This design was run with modified .lib files in place of the original ASAP7 PDK's. Gate delays, capacitances and power were changed (see the excerpt below), so these are not the results of the original ASAP7. The PDK's .lef, .gds and wire RC files are unchanged.

## config.mk

```make
export PLATFORM = asap7
export DESIGN_NAME = shift_unit_pipe
export DESIGN_NICKNAME = d
export VERILOG_FILES = /design/src/rtl/shift_pkg.sv /design/src/rtl/shift_stage.sv /design/src/rtl/shift_unit_pipe.sv
export SDC_FILE = /design/constraint.sdc
export NUM_CORES = 1
export LEC_CHECK = 0
export BUFFER_PORTS_ARGS = -buffer_cell BUFx4_ASAP7_75t_R
export CAP_MARGIN = 0
export CELL_PAD_IN_SITES_DETAIL_PLACEMENT = 2
export CELL_PAD_IN_SITES_GLOBAL_PLACEMENT = 2
export CORE_AREA = 1 1 17.4 17.6
export CORNER = TC
export DETAILED_ROUTE_END_ITERATION = 7
export DIE_AREA = 0 0 18.4 18.6
export MAX_ROUTING_LAYER = M5
export PLACE_DENSITY_LB_ADDON = 0.1
export SKIP_CTS_REPAIR_TIMING = 1
export SLEW_MARGIN = 20
export SYNTH_ARGS = -nofsm -noshare
export SYNTH_HDL_FRONTEND = slang
export SYNTH_SLANG_ARGS = --single-unit
export TC_NLDM_LIB_FILES = /design/modified/asap7sc7p5t_AO_RVT_TT_nldm_211120.lib /design/modified/asap7sc7p5t_INVBUF_RVT_TT_nldm_220122.lib /design/modified/asap7sc7p5t_OA_RVT_TT_nldm_211120.lib /design/modified/asap7sc7p5t_SIMPLE_RVT_TT_nldm_211120.lib /design/modified/asap7sc7p5t_SEQ_RVT_TT_nldm_220123.lib
export TNS_END_PERCENT = 10
```

## constraint.sdc

```tcl
# times in ps, capacitances in fF
create_clock -name Clk -period 280 [get_ports Clk]
set_clock_uncertainty 5 [all_clocks]
set_input_delay 28 -clock Clk [delete_from_list [all_inputs] [get_ports Clk]]
set_output_delay 28 -clock Clk [all_outputs]
set_load 3 [all_outputs]
```

## src/rtl/shift_pkg.sv

```systemverilog
// Shared mode encodings and helpers for the pipelined shift unit.
package shift_pkg;

    localparam logic [1:0] SH_SLL  = 2'b00;
    localparam logic [1:0] SH_SRL  = 2'b01;
    localparam logic [1:0] SH_SRA  = 2'b10;
    localparam logic [1:0] SH_ROTR = 2'b11;

    // Widest operand the reversal helper can handle.
    localparam int SH_MAX_W = 128;

    function automatic int layers_per_stage(input int shamt_w, input int stages);
        return (shamt_w + stages - 1) / stages;
    endfunction

    // Reverses the low w bits of x; upper bits of the result are zero.
    function automatic logic [SH_MAX_W-1:0] bit_rev(input logic [SH_MAX_W-1:0] x, input int w);
        logic [SH_MAX_W-1:0] r;
        r = '0;
        for (int i = 0; i < SH_MAX_W; i++) begin
            if (i < w) r[w-1-i] = x[i];
        end
        return r;
    endfunction

endpackage

```

## src/rtl/shift_stage.sv

```systemverilog
// One elastic pipeline stage: a slice of right-shift barrel layers plus its register.
module shift_stage
    import shift_pkg::*;
#(
    parameter int WIDTH       = 32,
    parameter int SHAMT_W     = $clog2(WIDTH),
    parameter int TAG_W       = 5,
    parameter int FIRST_LAYER = 0,
    parameter int NUM_LAYERS  = 1
) (
    input  logic               clk_i,
    input  logic               rst_i,
    input  logic               flush_i,
    input  logic               in_valid_i,
    output logic               in_ready_o,
    input  logic [WIDTH-1:0]   in_data_i,
    input  logic [SHAMT_W-1:0] in_shamt_i,
    input  logic [1:0]         in_mode_i,
    input  logic [TAG_W-1:0]   in_tag_i,
    output logic               out_valid_o,
    input  logic               out_ready_i,
    output logic [WIDTH-1:0]   out_data_o,
    output logic [SHAMT_W-1:0] out_shamt_o,
    output logic [1:0]         out_mode_o,
    output logic [TAG_W-1:0]   out_tag_o
);

    logic               valid_q;
    logic [WIDTH-1:0]   data_q;
    logic [WIDTH-1:0]   data_d;
    logic [SHAMT_W-1:0] shamt_q;
    logic [1:0]         mode_q;
    logic [TAG_W-1:0]   tag_q;

    // SLL arrives bit-reversed, so it shares the zero-filling right shift with SRL.
    function automatic logic [WIDTH-1:0] shr_layer(input logic [WIDTH-1:0] x,
                                                   input logic [1:0]       mode,
                                                   input int               k);
        logic [WIDTH-1:0] fill;
        fill = '0;
        if (mode == SH_SRA && x[WIDTH-1]) begin
            fill = ~({WIDTH{1'b1}} >> k);
        end else if (mode == SH_ROTR) begin
            fill = x << (WIDTH - k);
        end
        return (x >> k) | fill;
    endfunction

    always_comb begin
        data_d = in_data_i;
        for (int l = 0; l < NUM_LAYERS; l++) begin
            if (in_shamt_i[FIRST_LAYER + l]) begin
                data_d = shr_layer(data_d, in_mode_i, 1 << (FIRST_LAYER + l));
            end
        end
    end

    assign in_ready_o = !valid_q || out_ready_i;

    always_ff @(posedge clk_i) begin
        if (rst_i) begin
            valid_q <= 1'b0;
            data_q  <= '0;
            shamt_q <= '0;
            mode_q  <= SH_SLL;
            tag_q   <= '0;
        end else if (flush_i) begin
            valid_q <= 1'b0;
        end else if (in_ready_o) begin
            valid_q <= in_valid_i;
            if (in_valid_i) begin
                data_q  <= data_d;
                shamt_q <= in_shamt_i;
                mode_q  <= in_mode_i;
                tag_q   <= in_tag_i;
            end
        end
    end

    assign out_valid_o = valid_q;
    assign out_data_o  = data_q;
    assign out_shamt_o = shamt_q;
    assign out_mode_o  = mode_q;
    assign out_tag_o   = tag_q;

endmodule

```

## src/rtl/shift_unit_pipe.sv

```systemverilog
// Pipelined barrel shifter (SLL/SRL/SRA/ROTR) with valid/ready on both sides,
// branch-squash flush and a destination-tag passthrough.
module shift_unit_pipe
    import shift_pkg::*;
#(
    parameter int WIDTH   = 32,
    parameter int SHAMT_W = $clog2(WIDTH),
    parameter int STAGES  = 2,
    parameter int TAG_W   = 5
) (
    input  logic               Clk,
    input  logic               Reset,
    input  logic               Flush,
    input  logic               InValid,
    output logic               InReady,
    input  logic [WIDTH-1:0]   InData,
    input  logic [SHAMT_W-1:0] InShamt,
    input  logic [1:0]         InMode,
    input  logic [TAG_W-1:0]   InTag,
    output logic               OutValid,
    input  logic               OutReady,
    output logic [WIDTH-1:0]   OutData,
    output logic [TAG_W-1:0]   OutTag,
    output logic               OutZero
);

    localparam int LPS = layers_per_stage(SHAMT_W, STAGES);

    logic               vld_c   [STAGES+1];
    logic               rdy_c   [STAGES+1];
    logic [WIDTH-1:0]   data_c  [STAGES+1];
    logic [SHAMT_W-1:0] shamt_c [STAGES+1];
    logic [1:0]         mode_c  [STAGES+1];
    logic [TAG_W-1:0]   tag_c   [STAGES+1];

    logic [SH_MAX_W-1:0] rev_in_w;
    logic [SH_MAX_W-1:0] rev_out_w;
    logic                unused_rev;

    assign rev_in_w   = bit_rev(SH_MAX_W'(InData), WIDTH);
    assign vld_c[0]   = InValid;
    assign data_c[0]  = (InMode == SH_SLL) ? rev_in_w[WIDTH-1:0] : InData;
    assign shamt_c[0] = InShamt;
    assign mode_c[0]  = InMode;
    assign tag_c[0]   = InTag;

    assign rdy_c[STAGES] = OutReady;
    // Flushed and reset cycles must not swallow a request.
    assign InReady = rdy_c[0] && !Flush && !Reset;

    for (genvar s = 0; s < STAGES; s++) begin : g_stage
        localparam int FIRST = s * LPS;
        localparam int NUM   = (FIRST >= SHAMT_W) ? 0 :
                               ((SHAMT_W - FIRST < LPS) ? (SHAMT_W - FIRST) : LPS);
        localparam int FIRST_C = (NUM == 0) ? 0 : FIRST;

        shift_stage #(
            .WIDTH       (WIDTH),
            .SHAMT_W     (SHAMT_W),
            .TAG_W       (TAG_W),
            .FIRST_LAYER (FIRST_C),
            .NUM_LAYERS  (NUM)
        ) u_stage (
            .clk_i       (Clk),
            .rst_i       (Reset),
            .flush_i     (Flush),
            .in_valid_i  (vld_c[s]),
            .in_ready_o  (rdy_c[s]),
            .in_data_i   (data_c[s]),
            .in_shamt_i  (shamt_c[s]),
            .in_mode_i   (mode_c[s]),
            .in_tag_i    (tag_c[s]),
            .out_valid_o (vld_c[s+1]),
            .out_ready_i (rdy_c[s+1]),
            .out_data_o  (data_c[s+1]),
            .out_shamt_o (shamt_c[s+1]),
            .out_mode_o  (mode_c[s+1]),
            .out_tag_o   (tag_c[s+1])
        );
    end

    assign rev_out_w = bit_rev(SH_MAX_W'(data_c[STAGES]), WIDTH);
    assign OutValid  = vld_c[STAGES];
    assign OutData   = (mode_c[STAGES] == SH_SLL) ? rev_out_w[WIDTH-1:0] : data_c[STAGES];
    assign OutTag    = tag_c[STAGES];
    assign OutZero   = (OutData == '0);

    assign unused_rev = ^{rev_in_w[SH_MAX_W-1:WIDTH], rev_out_w[SH_MAX_W-1:WIDTH], shamt_c[STAGES]};

endmodule

```

## asap7_excerpts/config.mk

```make
# Some lines of asap7/config.mk
# A value set with ?= is a default, which the design's own settings replace.
export DONT_USE_CELLS          = *x1p*_ASAP7* *xp*_ASAP7*
export DONT_USE_CELLS          += SDF* ICG*
export IO_PLACER_H             ?= M4
export IO_PLACER_V             ?= M5
export PLACE_DENSITY ?= 0.60
export MIN_ROUTING_LAYER       ?= M2
export MIN_CLK_ROUTING_LAYER   ?= M4
export MAX_ROUTING_LAYER       ?= M7
```

## asap7_excerpts/tech.lef

```lef
# Some lines of asap7/lef/asap7_tech_1x_201209.lef
LAYER M1
  TYPE ROUTING ;
  DIRECTION VERTICAL ;
  PITCH 0.036 ;
  WIDTH 0.018 ;
END M1
LAYER M2
  TYPE ROUTING ;
  DIRECTION HORIZONTAL ;
  WIDTH 0.018 ;
  PITCH 0.045 0.036 ;
END M2
LAYER M3
  TYPE ROUTING ;
  DIRECTION VERTICAL ;
  PITCH 0.036 ;
  WIDTH 0.018 ;
END M3
LAYER M4
  TYPE ROUTING ;
  DIRECTION HORIZONTAL ;
  PITCH 0.048 ;
  WIDTH 0.024 ;
END M4
LAYER M5
  TYPE ROUTING ;
  DIRECTION VERTICAL ;
  PITCH 0.048 ;
  WIDTH 0.024 ;
END M5
LAYER M6
  TYPE ROUTING ;
  DIRECTION HORIZONTAL ;
  PITCH 0.064 ;
  WIDTH 0.032 ;
END M6
LAYER M7
  TYPE ROUTING ;
  DIRECTION VERTICAL ;
  PITCH 0.064 ;
  WIDTH 0.032 ;
  TYPE ROUTING ;
  DIRECTION VERTICAL ;
END M7
# Some lines of asap7/lef/asap7sc7p5t_28_R_1x_220121a.lef
SITE asap7sc7p5t
  CLASS CORE ;
  SIZE 0.054 BY 0.270 ;
END asap7sc7p5t
```

## asap7_excerpts/setRC.tcl

```tcl
# Some lines of asap7/setRC.tcl
# kohm/um and fF/um, for estimates until the routed wires are extracted.
set_layer_rc -layer M2 -resistance 4.62311E-02 -capacitance 1.84542E-01
set_layer_rc -layer M3 -resistance 3.63251E-02 -capacitance 1.53955E-01
set_layer_rc -layer M4 -resistance 2.03083E-02 -capacitance 1.89434E-01
set_layer_rc -layer M5 -resistance 1.93005E-02 -capacitance 1.71593E-01
set_layer_rc -layer M6 -resistance 1.18619E-02 -capacitance 1.76146E-01
set_layer_rc -layer M7 -resistance 1.25311E-02 -capacitance 1.47030E-01
set_wire_rc -signal -resistance 3.23151E-02 -capacitance 1.73323E-01
set_wire_rc -clock -resistance 5.13971E-02 -capacitance 1.44549E-01
```

## asap7_excerpts/modified/cells.lib

```liberty
/* modified .lib: these are not the original PDK's values */
/* Excerpt of the modified library that the flow read. It holds, for a selection of cell families,
   the type with the most total area after synthesis of run 1. Some cells of the worst setup path
   after layout of run 1 are included. Some of that path's arcs have their delay table, with only
   the index points near the path's slews and loads. Where several tables fit an arc's edges, the
   slowest sets its delay; tables that set no delay on this path are left out. The other tables are
   samples, cut to their first index points. Units and nominal conditions, the same in each file,
   are given once. Everything else is left out. */
/* /design/modified/asap7sc7p5t_AO_RVT_TT_nldm_211120.lib (modified) */
library (asap7sc7p5t_AO_RVT_TT_nldm_211120) {
  delay_model : table_lookup;
  capacitive_load_unit (1,ff);
  leakage_power_unit : "1pW";
  time_unit : "1ps";
  voltage_unit : "1V";
  nom_voltage : 0.7;
  lu_table_template (delay_template_7x7_x1) {
    variable_1 : input_net_transition;
    variable_2 : total_output_net_capacitance;
  }
  power_lut_template (power_template_7x7_x1) {
    variable_1 : input_transition_time;
    variable_2 : total_output_net_capacitance;
  }
  cell (AOI21x1_ASAP7_75t_R) {
    area : 0.11664;
    leakage_power () {
      value : 82.5234;
    }
    pin (Y) {
      direction : output;
      function : "(!A1 * !B) + (!A2 * !B)";
      timing () {
        related_pin : "A1";
        timing_sense : negative_unate;
        timing_type : combinational;
        cell_rise (delay_template_7x7_x1) {
          index_1 ("5, 10, 20");
          index_2 ("0.36, 0.72");
          values ( \
            "6.66143, 7.9072", \
            "7.67823, 8.91219", \
            "9.19536, 10.6808" \
          );
        }
      }
      internal_power () {
        related_pin : "B";
        when : "(!A1 * !A2)";
        rise_power (power_template_7x7_x1) {
          index_1 ("5, 10");
          index_2 ("0.36, 0.72");
          values ( \
            "0.281559, 0.28594", \
            "0.275182, 0.280631" \
          );
        }
      }
    }
    pin (A1) {
      direction : input;
      capacitance : 1.37952;
      rise_capacitance : 1.36255;
      fall_capacitance : 1.37952;
    }
    pin (A2) {
      direction : input;
      capacitance : 1.19448;
      rise_capacitance : 1.19448;
      fall_capacitance : 1.19346;
    }
    pin (B) {
      direction : input;
      capacitance : 1.40662;
      rise_capacitance : 1.40662;
      fall_capacitance : 1.40418;
    }
  }
}
/* /design/modified/asap7sc7p5t_INVBUF_RVT_TT_nldm_220122.lib (modified) */
library (asap7sc7p5t_INVBUF_RVT_TT_nldm_211120) {
  lu_table_template (delay_template_7x7_x1) {
    variable_1 : input_net_transition;
    variable_2 : total_output_net_capacitance;
  }
  cell (BUFx2_ASAP7_75t_R) {
    area : 0.0729;
    leakage_power () {
      value : 75.0343;
    }
    pin (Y) {
      direction : output;
      function : "A";
    }
    pin (A) {
      direction : input;
      capacitance : 0.726619;
      rise_capacitance : 0.726619;
      fall_capacitance : 0.726553;
    }
  }
  cell (BUFx6f_ASAP7_75t_R) {
    area : 0.1458;
    pin (Y) {
      direction : output;
      function : "A";
      timing () {
        related_pin : "A";
        timing_sense : positive_unate;
        timing_type : combinational;
        cell_rise (delay_template_7x7_x1) {
          index_1 ("10, 20, 40");
          index_2 ("2.88, 5.76, 11.52, 23.04");
          values ( \
            "15.4347, 17.7062, 21.7093, 29.1791", \
            "18.542, 20.8043, 24.7907, 32.2538", \
            "23.2277, 25.5593, 29.5895, 37.09" \
          );
        }
      }
    }
    pin (A) {
      direction : input;
      capacitance : 1.6359;
      rise_capacitance : 1.6343;
      fall_capacitance : 1.6359;
    }
  }
  cell (INVx1_ASAP7_75t_R) {
    area : 0.04374;
    leakage_power () {
      value : 31.7185;
    }
    pin (Y) {
      direction : output;
      function : "!A";
      timing () {
        related_pin : "A";
        timing_sense : negative_unate;
        timing_type : combinational;
        cell_rise (delay_template_7x7_x1) {
          index_1 ("5, 10");
          index_2 ("0.72, 1.44");
          values ( \
            "6.76901, 9.64443", \
            "8.52537, 11.3836" \
          );
        }
      }
    }
    pin (A) {
      direction : input;
      capacitance : 0.638526;
      rise_capacitance : 0.638526;
      fall_capacitance : 0.638236;
    }
  }
}
/* /design/modified/asap7sc7p5t_OA_RVT_TT_nldm_211120.lib (modified) */
library (asap7sc7p5t_OA_RVT_TT_nldm_211120) {
  lu_table_template (delay_template_7x7_x1) {
    variable_1 : input_net_transition;
    variable_2 : total_output_net_capacitance;
  }
  power_lut_template (power_template_7x7_x1) {
    variable_1 : input_transition_time;
    variable_2 : total_output_net_capacitance;
  }
  cell (OA211x2_ASAP7_75t_R) {
    area : 0.11664;
    leakage_power () {
      value : 110.912;
    }
    pin (Y) {
      direction : output;
      function : "(A1 * B * C) + (A2 * B * C)";
      internal_power () {
        related_pin : "C";
        when : "(!A1 * A2 * B)";
        rise_power (power_template_7x7_x1) {
          index_1 ("5, 10, 20");
          index_2 ("1.44, 2.88");
          values ( \
            "0.231713, 0.239324", \
            "0.229286, 0.237068", \
            "0.227557, 0.234743" \
          );
        }
      }
    }
    pin (A1) {
      direction : input;
      capacitance : 0.575949;
      rise_capacitance : 0.570085;
      fall_capacitance : 0.575949;
    }
    pin (A2) {
      direction : input;
      capacitance : 0.609951;
      rise_capacitance : 0.609648;
      fall_capacitance : 0.609951;
    }
    pin (B) {
      direction : input;
      capacitance : 0.464698;
      rise_capacitance : 0.464698;
      fall_capacitance : 0.457308;
    }
    pin (C) {
      direction : input;
      capacitance : 0.477256;
      rise_capacitance : 0.477256;
      fall_capacitance : 0.46711;
    }
  }
  cell (OA222x2_ASAP7_75t_R) {
    area : 0.17496;
    pin (Y) {
      direction : output;
      function : "(A1 * B1 * C1) + (A1 * B1 * C2) + (A1 * B2 * C1) + (A1 * B2 * C2) + (A2 * B1 * C1) + (A2 * B1 * C2) + (A2 * B2 * C1) + (A2 * B2 * C2)";
      timing () {
        related_pin : "B1";
        timing_sense : positive_unate;
        timing_type : combinational;
        when : "(!A1 * A2 * !B2 * !C1 * C2)";
        cell_rise (delay_template_7x7_x1) {
          index_1 ("10, 20, 40");
          index_2 ("1.44, 2.88");
          values ( \
            "27.6124, 31.1402", \
            "29.4666, 33.0118", \
            "33.1895, 36.7141" \
          );
        }
      }
    }
    pin (A1) {
      direction : input;
      capacitance : 0.695104;
      rise_capacitance : 0.694965;
      fall_capacitance : 0.695104;
    }
    pin (A2) {
      direction : input;
      capacitance : 0.643607;
      rise_capacitance : 0.635576;
      fall_capacitance : 0.643607;
    }
    pin (B1) {
      direction : input;
      capacitance : 0.642624;
      rise_capacitance : 0.642624;
      fall_capacitance : 0.635016;
    }
    pin (B2) {
      direction : input;
      capacitance : 0.588716;
      rise_capacitance : 0.587622;
      fall_capacitance : 0.588716;
    }
    pin (C1) {
      direction : input;
      capacitance : 0.647209;
      rise_capacitance : 0.647209;
      fall_capacitance : 0.638649;
    }
    pin (C2) {
      direction : input;
      capacitance : 0.607921;
      rise_capacitance : 0.607921;
      fall_capacitance : 0.607481;
    }
  }
}
/* /design/modified/asap7sc7p5t_SIMPLE_RVT_TT_nldm_211120.lib (modified) */
library (asap7sc7p5t_SIMPLE_RVT_TT_nldm_211120) {
  lu_table_template (delay_template_7x7_x1) {
    variable_1 : input_net_transition;
    variable_2 : total_output_net_capacitance;
  }
  cell (AND3x1_ASAP7_75t_R) {
    area : 0.08748;
    leakage_power () {
      value : 69.5244;
    }
    pin (Y) {
      direction : output;
      function : "(A * B * C)";
    }
    pin (A) {
      direction : input;
      capacitance : 0.778477;
      rise_capacitance : 0.777615;
      fall_capacitance : 0.778477;
    }
    pin (B) {
      direction : input;
      capacitance : 0.72998;
      rise_capacitance : 0.72998;
      fall_capacitance : 0.714253;
    }
    pin (C) {
      direction : input;
      capacitance : 0.729023;
      rise_capacitance : 0.729023;
      fall_capacitance : 0.711846;
    }
  }
  cell (AND5x2_ASAP7_75t_R) {
    area : 0.2916;
    pin (Y) {
      direction : output;
      function : "(A * B * C * D * E)";
      timing () {
        related_pin : "E";
        timing_sense : positive_unate;
        timing_type : combinational;
        cell_rise (delay_template_7x7_x1) {
          index_1 ("5, 10, 20");
          index_2 ("5.76, 11.52");
          values ( \
            "33.7625, 42.6631", \
            "34.5556, 43.4804", \
            "35.842, 44.7674" \
          );
        }
      }
    }
    pin (A) {
      direction : input;
      capacitance : 1.31659;
      rise_capacitance : 1.30886;
      fall_capacitance : 1.31659;
    }
    pin (B) {
      direction : input;
      capacitance : 1.25264;
      rise_capacitance : 1.25264;
      fall_capacitance : 1.20758;
    }
    pin (C) {
      direction : input;
      capacitance : 1.29072;
      rise_capacitance : 1.29072;
      fall_capacitance : 1.24479;
    }
    pin (D) {
      direction : input;
      capacitance : 1.25086;
      rise_capacitance : 1.25086;
      fall_capacitance : 1.19682;
    }
    pin (E) {
      direction : input;
      capacitance : 1.23411;
      rise_capacitance : 1.23411;
      fall_capacitance : 1.18219;
    }
  }
  cell (NAND2x1_ASAP7_75t_R) {
    area : 0.08748;
    leakage_power () {
      value : 74.8131;
    }
    pin (Y) {
      direction : output;
      function : "(!A) + (!B)";
      timing () {
        related_pin : "A";
        timing_sense : negative_unate;
        timing_type : combinational;
        cell_rise (delay_template_7x7_x1) {
          index_1 ("5, 10, 20");
          index_2 ("0.72, 1.44, 2.88");
          values ( \
            "8.71676, 11.2067, 16.0632", \
            "10.1577, 12.7294, 17.5696", \
            "13.2306, 15.7538, 20.654" \
          );
        }
      }
    }
    pin (A) {
      direction : input;
      capacitance : 1.25753;
      rise_capacitance : 1.25753;
      fall_capacitance : 1.21154;
    }
    pin (B) {
      direction : input;
      capacitance : 1.25772;
      rise_capacitance : 1.25583;
      fall_capacitance : 1.25772;
    }
  }
  cell (NOR2x1_ASAP7_75t_R) {
    area : 0.08748;
    leakage_power () {
      value : 54.1614;
    }
    pin (Y) {
      direction : output;
      function : "(!A * !B)";
      timing () {
        related_pin : "A";
        timing_sense : negative_unate;
        timing_type : combinational;
        cell_rise (delay_template_7x7_x1) {
          index_1 ("5, 10");
          index_2 ("0.72, 1.44, 2.88");
          values ( \
            "9.21118, 11.9957, 17.4812", \
            "10.7035, 13.51, 19.024" \
          );
        }
      }
    }
    pin (A) {
      direction : input;
      capacitance : 1.07146;
      rise_capacitance : 1.03121;
      fall_capacitance : 1.07146;
    }
    pin (B) {
      direction : input;
      capacitance : 1.08838;
      rise_capacitance : 1.08838;
      fall_capacitance : 1.08574;
    }
  }
  cell (OR3x1_ASAP7_75t_R) {
    area : 0.08748;
    leakage_power () {
      value : 67.1748;
    }
    pin (Y) {
      direction : output;
      function : "(A) + (B) + (C)";
      timing () {
        related_pin : "A";
        timing_sense : positive_unate;
        timing_type : combinational;
        cell_rise (delay_template_7x7_x1) {
          index_1 ("5, 10, 20");
          index_2 ("0.72, 1.44, 2.88");
          values ( \
            "9.84548, 12.1101, 16.4137", \
            "11.0855, 13.3458, 17.6563", \
            "13.213, 15.4788, 19.794" \
          );
        }
      }
    }
    pin (A) {
      direction : input;
      capacitance : 0.733471;
      rise_capacitance : 0.733471;
      fall_capacitance : 0.730871;
    }
    pin (B) {
      direction : input;
      capacitance : 0.685797;
      rise_capacitance : 0.671761;
      fall_capacitance : 0.685797;
    }
    pin (C) {
      direction : input;
      capacitance : 0.686152;
      rise_capacitance : 0.670807;
      fall_capacitance : 0.686152;
    }
  }
}
/* /design/modified/asap7sc7p5t_SEQ_RVT_TT_nldm_220123.lib (modified) */
library (asap7sc7p5t_SEQ_RVT_TT_nldm_220123) {
  lu_table_template (delay_template_7x7) {
    variable_1 : input_net_transition;
    variable_2 : total_output_net_capacitance;
  }
  power_lut_template (passive_power_template_7x1) {
    variable_1 : input_transition_time;
  }
  cell (DFFHQNx1_ASAP7_75t_R) {
    area : 0.2916;
    leakage_power () {
      value : 137.842;
    }
    pin (QN) {
      direction : output;
      function : "IQN";
      timing () {
        related_pin : "CLK";
        timing_sense : non_unate;
        timing_type : rising_edge;
        cell_rise (delay_template_7x7) {
          index_1 ("10, 20, 40, 80");
          index_2 ("2.88, 5.76");
          values ( \
            "42.9995, 52.3135", \
            "45.2806, 54.5954", \
            "49.0667, 58.3785", \
            "54.2697, 63.5846" \
          );
        }
      }
    }
    pin (CLK) {
      direction : input;
      capacitance : 0.536452;
      rise_capacitance : 0.536148;
      fall_capacitance : 0.536452;
      internal_power () {
        when : "(!D * !QN)";
        fall_power (passive_power_template_7x1) {
          index_1 ("5, 10");
          values ( \
            "0.70582, 0.701598" \
          );
        }
      }
    }
    pin (D) {
      direction : input;
      capacitance : 0.631469;
      rise_capacitance : 0.631469;
      fall_capacitance : 0.627948;
    }
    ff (IQN,IQNN) {
      clocked_on : "CLK";
      next_state : "!D";
    }
  }
}
```

(results with the modified .lib)
# After elaboration in Yosys (flattened, before gate mapping)
# Index checks and enable logic that the tools add are counted.
# W data, S select, Z words.
[totals]
in_bits = 49
reg_bits = 85
output_inout_bits = 40
[classes]
bitwise = 6
n_reduce_logical = 19
n_mux = 22
n_eq_ne = 4
[ops]
columns = ["op", "count"]
rows = [
  ["$mux W32", 22],
  ["$logic_not A32 Y1", 1],
  ["$or A16 B32 Y32", 1],
  ["$or A24 B32 Y32", 1],
  ["$or A28 B32 Y32", 1],
  ["$or A30 B32 Y32", 1],
  ["$or A31 B32 Y32", 1],
  ["$eq A2 B2 Y1 const B", 4],
  ["$logic_and A1 B1 Y1", 7],
  ["$reduce_and A3 Y1", 2],
  ["$logic_not A1 Y1", 4],
  ["$logic_not A2 Y1", 2],
  ["$logic_or A1 B1 Y1", 2],
  ["$reduce_or A2 Y1", 1],
  ["$not A1 Y1", 1],
]

# Logic depth before layout (Yosys ltp)
# Gate-level depths: netlist of run 1.
[logic_depth]
ltp_word = 17
ltp_mapped = 8
mapped_depth_nobuf = 5

# Modules after synthesis
# Synthesis of run 1 repeated with hierarchy kept, for this count alone.
[unflattened]
hier_cells = 911
area_unflattened_um2 = 103.576
[by_module_without_submodules]
columns = ["module", "instances", "seq_area_each_um2", "area_each_um2", "cells_per_inst"]
rows = [
  ["shift_stage (g_stage[0].u_stage)", 1, 13.122, 44.819, 380],
  ["shift_stage (g_stage[1].u_stage)", 1, 13.122, 42.982, 359],
  ["shift_unit_pipe", 1, 0.000, 15.776, 172],
]

# Worst setup path before layout of run 1
# OpenSTA, ideal clock, no wires.
[synth_timing]
path_type = "register to output"
from = "reg g_stage[1].u_stage.mode_q[1]"
to = "out OutData[10]"
path_stages_with_launch = 7
arrival_time_ps = 204.0
required_ps = 247.0
setup_slack_ps = 43.0
path_cell_list = "DFFHQNx1 > BUFx2 > NAND2x1 > BUFx3 > BUFx2 > BUFx3 > AOI21x1"
[synth_between]
elab_chain_len = 2
[synth_lines]
columns = ["element", "line_no", "source"]
rows = [
  ["start, declared", "shift_stage.sv:32", "logic [1:0] mode_q;"],
  ["start signal, assigned", "shift_stage.sv:74", "mode_q <= in_mode_i;"],
  ["$logic_not A2 Y1", "shift_unit_pipe.sv:84", "assign OutData = (mode_c[STAGES] == SH_SLL) ? rev_out_w[WIDTH-1:0] : data_c[STAGES];"],
  ["$mux W32", "shift_unit_pipe.sv:84", ""],
  ["end, declared", "shift_unit_pipe.sv:22", "output logic [WIDTH-1:0] OutData,"],
]
# No other way between the ends.

# Worst setup path in the final report of run 1
[layout_timing]
from = "reg g_stage[1].u_stage.mode_q[0]"
to = "out OutZero"
[layout_between]
elab_chain_len = 3
[layout_lines]
columns = ["element", "line_no", "source"]
rows = [
  ["$logic_not A2 Y1", "shift_unit_pipe.sv:84", ""],
  ["$mux W32", "shift_unit_pipe.sv:84", ""],
  ["$logic_not A32 Y1", "shift_unit_pipe.sv:86", "assign OutZero = (OutData == '0);"],
  ["end, declared", "shift_unit_pipe.sv:24", "output logic OutZero"],
]
# No other way between the ends.

# Cells and area after synthesis of run 1, for the excerpt's cell types
[synth_cell_usage]
columns = ["lib_cell", "count", "area_um2"]
rows = [
  ["DFFHQNx1", 82, 23.911],
  ["OA211x2", 101, 11.781],
  ["AOI21x1", 59, 6.882],
  ["NAND2x1", 61, 5.336],
  ["BUFx2", 68, 4.957],
  ["AND3x1", 49, 4.287],
  ["NOR2x1", 36, 3.149],
  ["OR3x1", 33, 2.887],
  ["INVx1", 56, 2.449],
  ["BUFx6f", 5, 0.729],
  ["OA222x2", 1, 0.175],
  ["other types (27)", 302, 36.640],
  ["all cells", 853, 103.183],
]

# Slew, load and delay along the final worst setup path of run 1
# Loads are pin plus wire capacitance. Wire resistance can move a delay away from a plain table lookup.
[layout_path_start]
path_type = "register to output"
launch_clk_at_ps = 63.5
[layout_path_arcs]
columns = ["lib_cell", "arc", "edge_in_out", "input_wire_delay_ps", "in_slew_ps", "load_fF", "arc_delay_ps"]
rows = [
  ["DFFHQNx1", "CLK to QN", "rise to rise", 0.0, 24.4, 4.45, 51.0],
  ["BUFx6f", "A to Y", "rise to rise", 0.4, 36.5, 6.14, 24.9],
  ["AND2x4", "B to Y", "rise to rise", 0.5, 13.4, 4.92, 15.8],
  ["AND5x2", "E to Y", "rise to rise", 0.8, 11.8, 0.93, 27.3],
  ["OA222x2", "B1 to Y", "rise to rise", 0.1, 10.3, 0.82, 26.1],
  ["OA211x2", "C to Y", "rise to rise", 0.1, 10.2, 1.62, 23.0],
  ["AND5x2", "A to Y", "rise to rise", 0.2, 12.1, 1.70, 22.5],
  ["BUFx6f", "A to Y", "rise to rise", 0.1, 11.9, 3.17, 16.2],
]
[layout_path_end]
arrival_time_ps = 272.9
required_ps = 247.0
setup_slack_ps = -25.9

(results with the modified .lib)
==> results of run 1 <==
sequential cells by signal, summed over array words and instances (netlist names):
signal,flops
g_stage.u_stage.out_data_o,64
g_stage.u_stage.out_tag_o,10
g_stage.u_stage.out_mode_o,4
g_stage.u_stage.out_shamt_o,2
g_stage.u_stage.out_valid_o,2
worst min path at each step:
stage	startpoint	to	cells past startpoint
after floorplan	InValid	g_stage[0].u_stage.out_valid_o	1
after global placement	g_stage[0].u_stage.out_data_o[2]	g_stage[0].u_stage.out_data_o[2]	2
after detailed placement	g_stage[0].u_stage.out_data_o[2]	g_stage[0].u_stage.out_data_o[2]	2
after CTS	InValid	g_stage[0].u_stage.out_valid_o	2
after global routing	InShamt[4]	g_stage[0].u_stage.out_shamt_o[4]	3
final	InShamt[4]	g_stage[0].u_stage.out_shamt_o[4]	3
tightest hold or removal path: cells and delay by family:
family          cells  cell delay (ps)
compound gates      1               17
buf+inv             1               18
simple gates        1               13
power breakdown:
part | total (mW) | internal, mW | switching [mW] | leakage (nW)
Sequential | 0.485 | 0.455 | 0.0296 | 10.9
Clock | 0.251 | 0.124 | 0.128 | 0.977
Combinational | 0.465 | 0.247 | 0.218 | 54.0
Total | 1.20 | 0.825 | 0.375 | 66.0
cell families after synthesis:
| kind of cell | share of synthesized area [%] |
|---|---|
| buf+inv | 9.35 |
| compound gates | 45.5 |
| flops | 23.2 |
| simple gates | 22.0 |
cell usage in the layout, fill, tap and decap left out, types with 2 or more instances in the layout:
cell type / instances
AND2x2_ASAP7_75t_R: 36
AND3x1_ASAP7_75t_R: 49
AND4x1_ASAP7_75t_R: 13
AND5x1_ASAP7_75t_R: 3
AND5x2_ASAP7_75t_R: 2
AO211x2_ASAP7_75t_R: 4
AO21x1_ASAP7_75t_R: 58
AO221x1_ASAP7_75t_R: 10
AO222x2_ASAP7_75t_R: 19
AO22x1_ASAP7_75t_R: 7
AO31x2_ASAP7_75t_R: 3
AO32x1_ASAP7_75t_R: 6
AOI211x1_ASAP7_75t_R: 36
AOI21x1_ASAP7_75t_R: 59
BUFx2_ASAP7_75t_R: 12
BUFx3_ASAP7_75t_R: 20
BUFx4_ASAP7_75t_R: 96
BUFx6f_ASAP7_75t_R: 15
DFFHQNx1_ASAP7_75t_R: 82
INVx1_ASAP7_75t_R: 56
INVx2_ASAP7_75t_R: 2
INVx4_ASAP7_75t_R: 2
NAND2x1_ASAP7_75t_R: 60
NAND3x1_ASAP7_75t_R: 2
NOR2x1_ASAP7_75t_R: 36
NOR3x1_ASAP7_75t_R: 3
OA211x2_ASAP7_75t_R: 101
OA21x2_ASAP7_75t_R: 34
OA22x2_ASAP7_75t_R: 11
OA31x2_ASAP7_75t_R: 2
OAI21x1_ASAP7_75t_R: 26
OR2x2_ASAP7_75t_R: 5
OR3x1_ASAP7_75t_R: 33
OR4x1_ASAP7_75t_R: 2
layer usage:
layer  up-vias  global-route usage [%]
M6           0                       -
M5           0                    1.81
M7           -                       -
M4          41                    1.38
M2        4744                    21.5
M1        3304                       -
M3         289                    22.1
metrics by stage:
| step | total power, mW | TNS (ps) | area, sq um |
|---|---|---|---|
| 6_report | 1.20 | -54.0 | 116 |
| 5_1_grt | 1.23 | -262 | 116 |
| 4_1_cts | 1.20 | -236 | 114 |
| 3_5_place_dp | 0.959 | 0 | 112 |
| 3_3_place_gp | 0.954 | 0 | 112 |
| 2_1_floorplan | 0.858 | 0 | 103 |
area by class of cell:
class                           instances  area (sq um)  area share, %
Clock buffer                           11          1.24           1.07
Tap cell                              122          3.56           3.08
Inverter                               57          2.52           2.18
Sequential cell                        82          23.9           20.7
Clock inverter                          3         0.219          0.189
Multi-Input combinational cell        627          70.1           60.6
Timing Repair Buffer                  135          14.1           12.2
==> flow_summary_export.csv, run 1 <==
group,metric,value,unit
outcome,run_status,"finished with violations",
outcome,violations,"setup timing",
final_layout,area.growth.synth_to_final,12.0,%
worst_hold_path,min-delay-path-class,"in -> reg",
floorplanning,rows,61,
clocking,tritoncts,"built",
critical_path,worst_r2r_startpoint,"g_stage[1].u_stage.out_valid_o",
critical_path,setup.reg_to_reg.worst_slack,41,ps
clocking,cts.htree.levels,3,
sta,hold-worst-slack,8.34,ps
power_and_ir_drop,powerDensity,10400,nW/um^2
logic_synthesis,ys_ff_latch,82,
clocking,clk_pin_slew,24,ps
sta,finalHoldViolCount,0,
placement,detailedPlace.worstSlack,21.4,ps
critical_path,cp_top_family,"simple AND/OR/NAND/NOR gates",
drt,via_per_inst,8.08,
critical_path,rr_worst_depth,4,
logic_synthesis,synth_top_area_share,23.2,%
floorplanning,number_of_top_level_design_ports,89,
logic_synthesis,synth_top_flop_cell,"DFFHQNx1_ASAP7_75t_R",
global_route,global_route.usage.total,12.7,%
clocking,ctsLongestPathBuffers,2,
critical_path,worstSetupPathDepth,7,
sta,worstMarginPinSlew,131,ps
logic_synthesis,synth_sequential_area_ratio,23.2,%
power_and_ir_drop,vdd.ir_drop.worst,3.55,mV
drt,drc_errors,0,
placement,io_buffers,88,
global_route,grt_pass1_wl,4340,um
logic_synthesis,synthTopCellsByCount,"OA211x2_ASAP7_75t_R, DFFHQNx1_ASAP7_75t_R, BUFx2_ASAP7_75t_R",
critical_path,critPathLaunchType,"flip-flop",
global_route,maximum_number_of_pins_on_one_net_before_global_route_repair,58,
drt,top_layer,"M5",
sta,layout_min_cycle_time,306,ps
sta,max_freq,3270,MHz
clocking,numClockSinks,82,
sta,report.final.setup_viol,7,
critical_path,worstPathRequired,247,ps
clocking,cts.root.buffer_cell,"BUFx4_ASAP7_75t_R",
logic_synthesis,area_of_the_mapped_netlist,103,sq um
flow_run,max-cap-violations,0,
final_layout,final_cell_utilization_of_the_core,42.9,%
logic_synthesis,ys_types,38,
final_layout,fin_cells,1037,
floorplanning,die-area,342,sq um
placement,placed_cells,1008,
drt,vias,8378,
sta,grt_setup_unrepaired,"true",
sta,slew_limit_headroom,59.0,%
critical_path,worstPathCellList,"BUFx6f > AND2x4 > AND5x2 > OA222x2 > OA211x2 > AND5x2 > BUFx6f",
sta,post-route-worst-setup-slack,-25.9,ps
clocking,cts_buffers,9,
logic_synthesis,post_synth.cell_area_avg,0.121,sq um
drt,detailroute.wirelength.m4,94,um
drt,drt-total-wl,2840,um
critical_path,cp_slowest_stage_delay,51,ps
critical_path,critical_path.n_buffers_inverters,2,
drt,drt.antenna.violating_nets,0,
drt,drt-initial-drc-count,159,
floorplanning,die_w,18.4,um
floorplanning,core_area,269,sq um
drt,m3RoutedLength,1530,um
logic_synthesis,synth_area_leader_cell,"DFFHQNx1_ASAP7_75t_R",
critical_path,critical_path.endpoint,"OutZero",
sta,final-max-slew-violation-count,0,
critical_path,timing.critical_path.fanout_max,6,
drt,drt_first_pass_iters,3,
drt,average_wire_per_cell_in_the_routed_design,2.74,um
floorplanning,initial_core_util,38.3,%
global_route,first_global_vias,7953,
logic_synthesis,async_flop_share,0,%
critical_path,end_kind,"output pin",
clocking,worst_skew_pair.late_latency,64,ps
logic_synthesis,mappedNetlistNets,902,
final_layout,layout.nets,961,
logic_synthesis,synth_warnings,1,
critical_path,crit_path_start,"g_stage[1].u_stage.out_mode_o[0]",
logic_synthesis,synthTopCellsByArea,"DFFHQNx1_ASAP7_75t_R, OA211x2_ASAP7_75t_R, AOI21x1_ASAP7_75t_R",
logic_synthesis,postSynthCellCount,853,
critical_path,cpMaxStageDelayCell,"DFFHQNx1_ASAP7_75t_R",
global_route,overflow,0,
sta,post-route-period-util,109,%
critical_path,crit-reg2reg-capture,"g_stage[0].u_stage.out_data_o[21]",
placement,gp_congestion,0.583,
power_and_ir_drop,power.leakage,66.0,nW
logic_synthesis,yosys.cell_count.top_type,"OA211x2_ASAP7_75t_R",
final_layout,diodes,0,
placement,dpl.hpwl,2250,um
final_layout,n_fill_cell,1724,
drt,wirelength_m2,1170,um
critical_path,cp_data_arrival_time,273,ps
final_layout,drive_gt1_share,40.7,%
floorplanning,floorplan.die.height,18.6,um
critical_path,critPathKind,"reg -> out",
(Power assumes the default switching activity.)
==> run 2: changes to the inputs <==
- BUFFER_PORTS_ARGS: -buffer_cell BUFx4_ASAP7_75t_R -> -buffer_cell BUFx2_ASAP7_75t_R
- PLACE_DENSITY: default -> 0.94
- PLACE_DENSITY_LB_ADDON: 0.1 -> default
(results with the modified .lib)
==> run 2 against run 1 <==
The flow still finishes with violations (setup timing). Via count grew 3.2%. Design area shrank 1.6%. Sequential cell count unchanged. First-iteration DRC count rose by 58%. Critical path depth fell by 1. Total power up 2.9%. Global-route usage is 0.28 points lower. Critical path type unchanged. Critical endpoint unchanged. Largest cell class unchanged. Highest routed layer unchanged.
==> flow_summary_export.csv, run 2 (synthesized netlist as in run 1, its figures left out) <==
group,metric,value,unit
outcome,run_status,"finished with violations",
outcome,violations,"setup timing",
final_layout,area.growth.synth_to_final,10.3,%
final_layout,mostFrequentLayoutCells,"BUFx2_ASAP7_75t_R, OA211x2_ASAP7_75t_R, DFFHQNx1_ASAP7_75t_R",
critical_path,worstPathRequired,247,ps
global_route,maximum_number_of_pins_on_one_net_before_global_route_repair,55,
drt,drt-initial-drc-count,252,
drt,via_per_inst,8.29,
critical_path,cp_top_family,"simple AND/OR/NAND/NOR gates",
floorplanning,number_of_top_level_design_ports,89,
drt,drt.antenna.violating_nets,0,
worst_hold_path,min-delay-path-class,"in -> reg",
floorplanning,die_w,18.4,um
placement,io_buffers,88,
drt,drc_errors,0,
floorplanning,initial_core_util,38.3,%
drt,drt_first_pass_iters,4,
global_route,first_global_vias,8102,
power_and_ir_drop,powerDensity,10900,nW/um^2
clocking,cts.root.buffer_cell,"BUFx4_ASAP7_75t_R",
critical_path,timing.critical_path.fanout_max,7,
clocking,clk_pin_slew,32,ps
drt,drt-total-wl,2820,um
critical_path,worstPathCellList,"NAND2x2 > AND5x1 > OA222x2 > OA211x2 > AND5x1 > BUFx3",
clocking,cts_buffers,9,
critical_path,worst_r2r_startpoint,"g_stage[1].u_stage.out_valid_o",
final_layout,largest_register_ffs,64,
final_layout,mostFrequentLayoutCell,"BUFx2_ASAP7_75t_R",
critical_path,setup.reg_to_reg.worst_slack,33,ps
floorplanning,core_area,269,sq um
final_layout,layout.nets,965,
sta,final-max-slew-violation-count,0,
critical_path,critPathLaunchType,"flip-flop",
sta,post-route-worst-setup-slack,-27.2,ps
power_and_ir_drop,power.leakage,63.3,nW
global_route,overflow,0,
power_and_ir_drop,finalPower,1.24,mW
clocking,tritoncts,"built",
sta,slew_limit_headroom,59.7,%
final_layout,drive_gt1_share,41.0,%
critical_path,cp_data_arrival_time,274,ps
clocking,numClockSinks,82,
placement,dpl.hpwl,2110,um
drt,average_wire_per_cell_in_the_routed_design,2.70,um
sta,hold-worst-slack,6.13,ps
clocking,ctsLongestPathBuffers,2,
critical_path,critPathMostFrequentCell,"AND5x1_ASAP7_75t_R",
critical_path,end_kind,"output pin",
sta,grt_setup_unrepaired,"true",
sta,worstMarginPinSlew,129,ps
clocking,worst_skew_pair.late_latency,67,ps
sta,finalHoldViolCount,0,
critical_path,crit_path_start,"g_stage[1].u_stage.out_mode_o[1]",
global_route,grt_pass1_wl,4320,um
power_and_ir_drop,vdd.ir_drop.worst,4.40,mV
flow_run,max-cap-violations,0,
global_route,global_route.usage.total,12.4,%
floorplanning,rows,61,
final_layout,n_fill_cell,1653,
sta,layout_min_cycle_time,307,ps
critical_path,critical_path.n_buffers_inverters,1,
sta,report.final.setup_viol,1,
critical_path,cpMaxStageDelayCell,"DFFHQNx2_ASAP7_75t_R",
floorplanning,die-area,342,sq um
final_layout,diodes,0,
worst_hold_path,hp-start,"Flush",
floorplanning,floorplan.die.height,18.6,um
drt,vias,8650,
sta,max_freq,3260,MHz
critical_path,critPathKind,"reg -> out",
placement,gp_congestion,0.599,
critical_path,cp_slowest_stage_delay,59,ps
clocking,cts.htree.levels,3,
sta,post-route-period-util,110,%
==> run 2: cell types whose count changed in the layout (fill, tap and decap cells not counted), moves of 2 or more <==
cell,delta
BUFx2_ASAP7_75t_R,+93
BUFx4_ASAP7_75t_R,-85
BUFx6f_ASAP7_75t_R,-6
AND5x1_ASAP7_75t_R,+2
AND5x2_ASAP7_75t_R,-2
CKINVDCx6p67_ASAP7_75t_R,+2
DFFHQNx1_ASAP7_75t_R,-2
DFFHQNx2_ASAP7_75t_R,+2
==> run 2: where the power goes <==
part / switching, mW / total (mW) / internal (mW)
logic: 0.218 / 0.441 / 0.223
registers: 0.0302 / 0.485 / 0.455
clock network: 0.151 / 0.309 / 0.158
==> run 2: worst reg2reg max path, delay by kind of cell (launching register included) <==
kind	cells	stage delay, ps
buf+inv	1	56
simple gates	3	99
flops	1	54
compound gates	1	27
==> run 2: metrics by stage <==
step	setup TNS [ps]	setup slack, ps	area [sq um]	instances	util (%)
2_1_floorplan	0	43.0	103	853	-
3_3_place_gp	0	32.0	109	1004	40.5
3_5_place_dp	0	28.0	109	1004	40.5
4_1_cts	-58.2	-44.3	112	1020	41.4
5_1_grt	-112	-35.6	114	1043	42.2
6_report	-27.2	-27.2	114	1043	42.2
==> run 2: routing by layer <==
metal  routed length [um]  vias up  GRT usage [%]
M2                   1130     4925           22.1
M7                      0        -              -
M4                    159       36           1.77
M5                     38        0           1.28
M1                      -     3314              -
M6                      0        0              -
M3                   1500      375           20.8
==> run 2: area by class of cell <==
cell class                      count  area (sq um)  share of cell area [%]
Inverter                           57          2.52                    2.22
Multi-Input combinational cell    627          69.7                    61.2
Sequential cell                    82          23.9                    21.0
Timing Repair Buffer              139          11.7                    10.3
Clock buffer                       10          1.36                    1.19
Tap cell                          122          3.56                    3.13
Clock inverter                      6          1.01                   0.884
==> run 2: worst paths after layout <==
path | endpoint | cells after the start
worst min register to register | g_stage[0].u_stage.out_data_o[2] | 2
worst max-delay path | OutZero | 6
worst max register to register | g_stage[0].u_stage.out_shamt_o[4] | 5
worst min-delay path | g_stage[1].u_stage.out_valid_o | 5
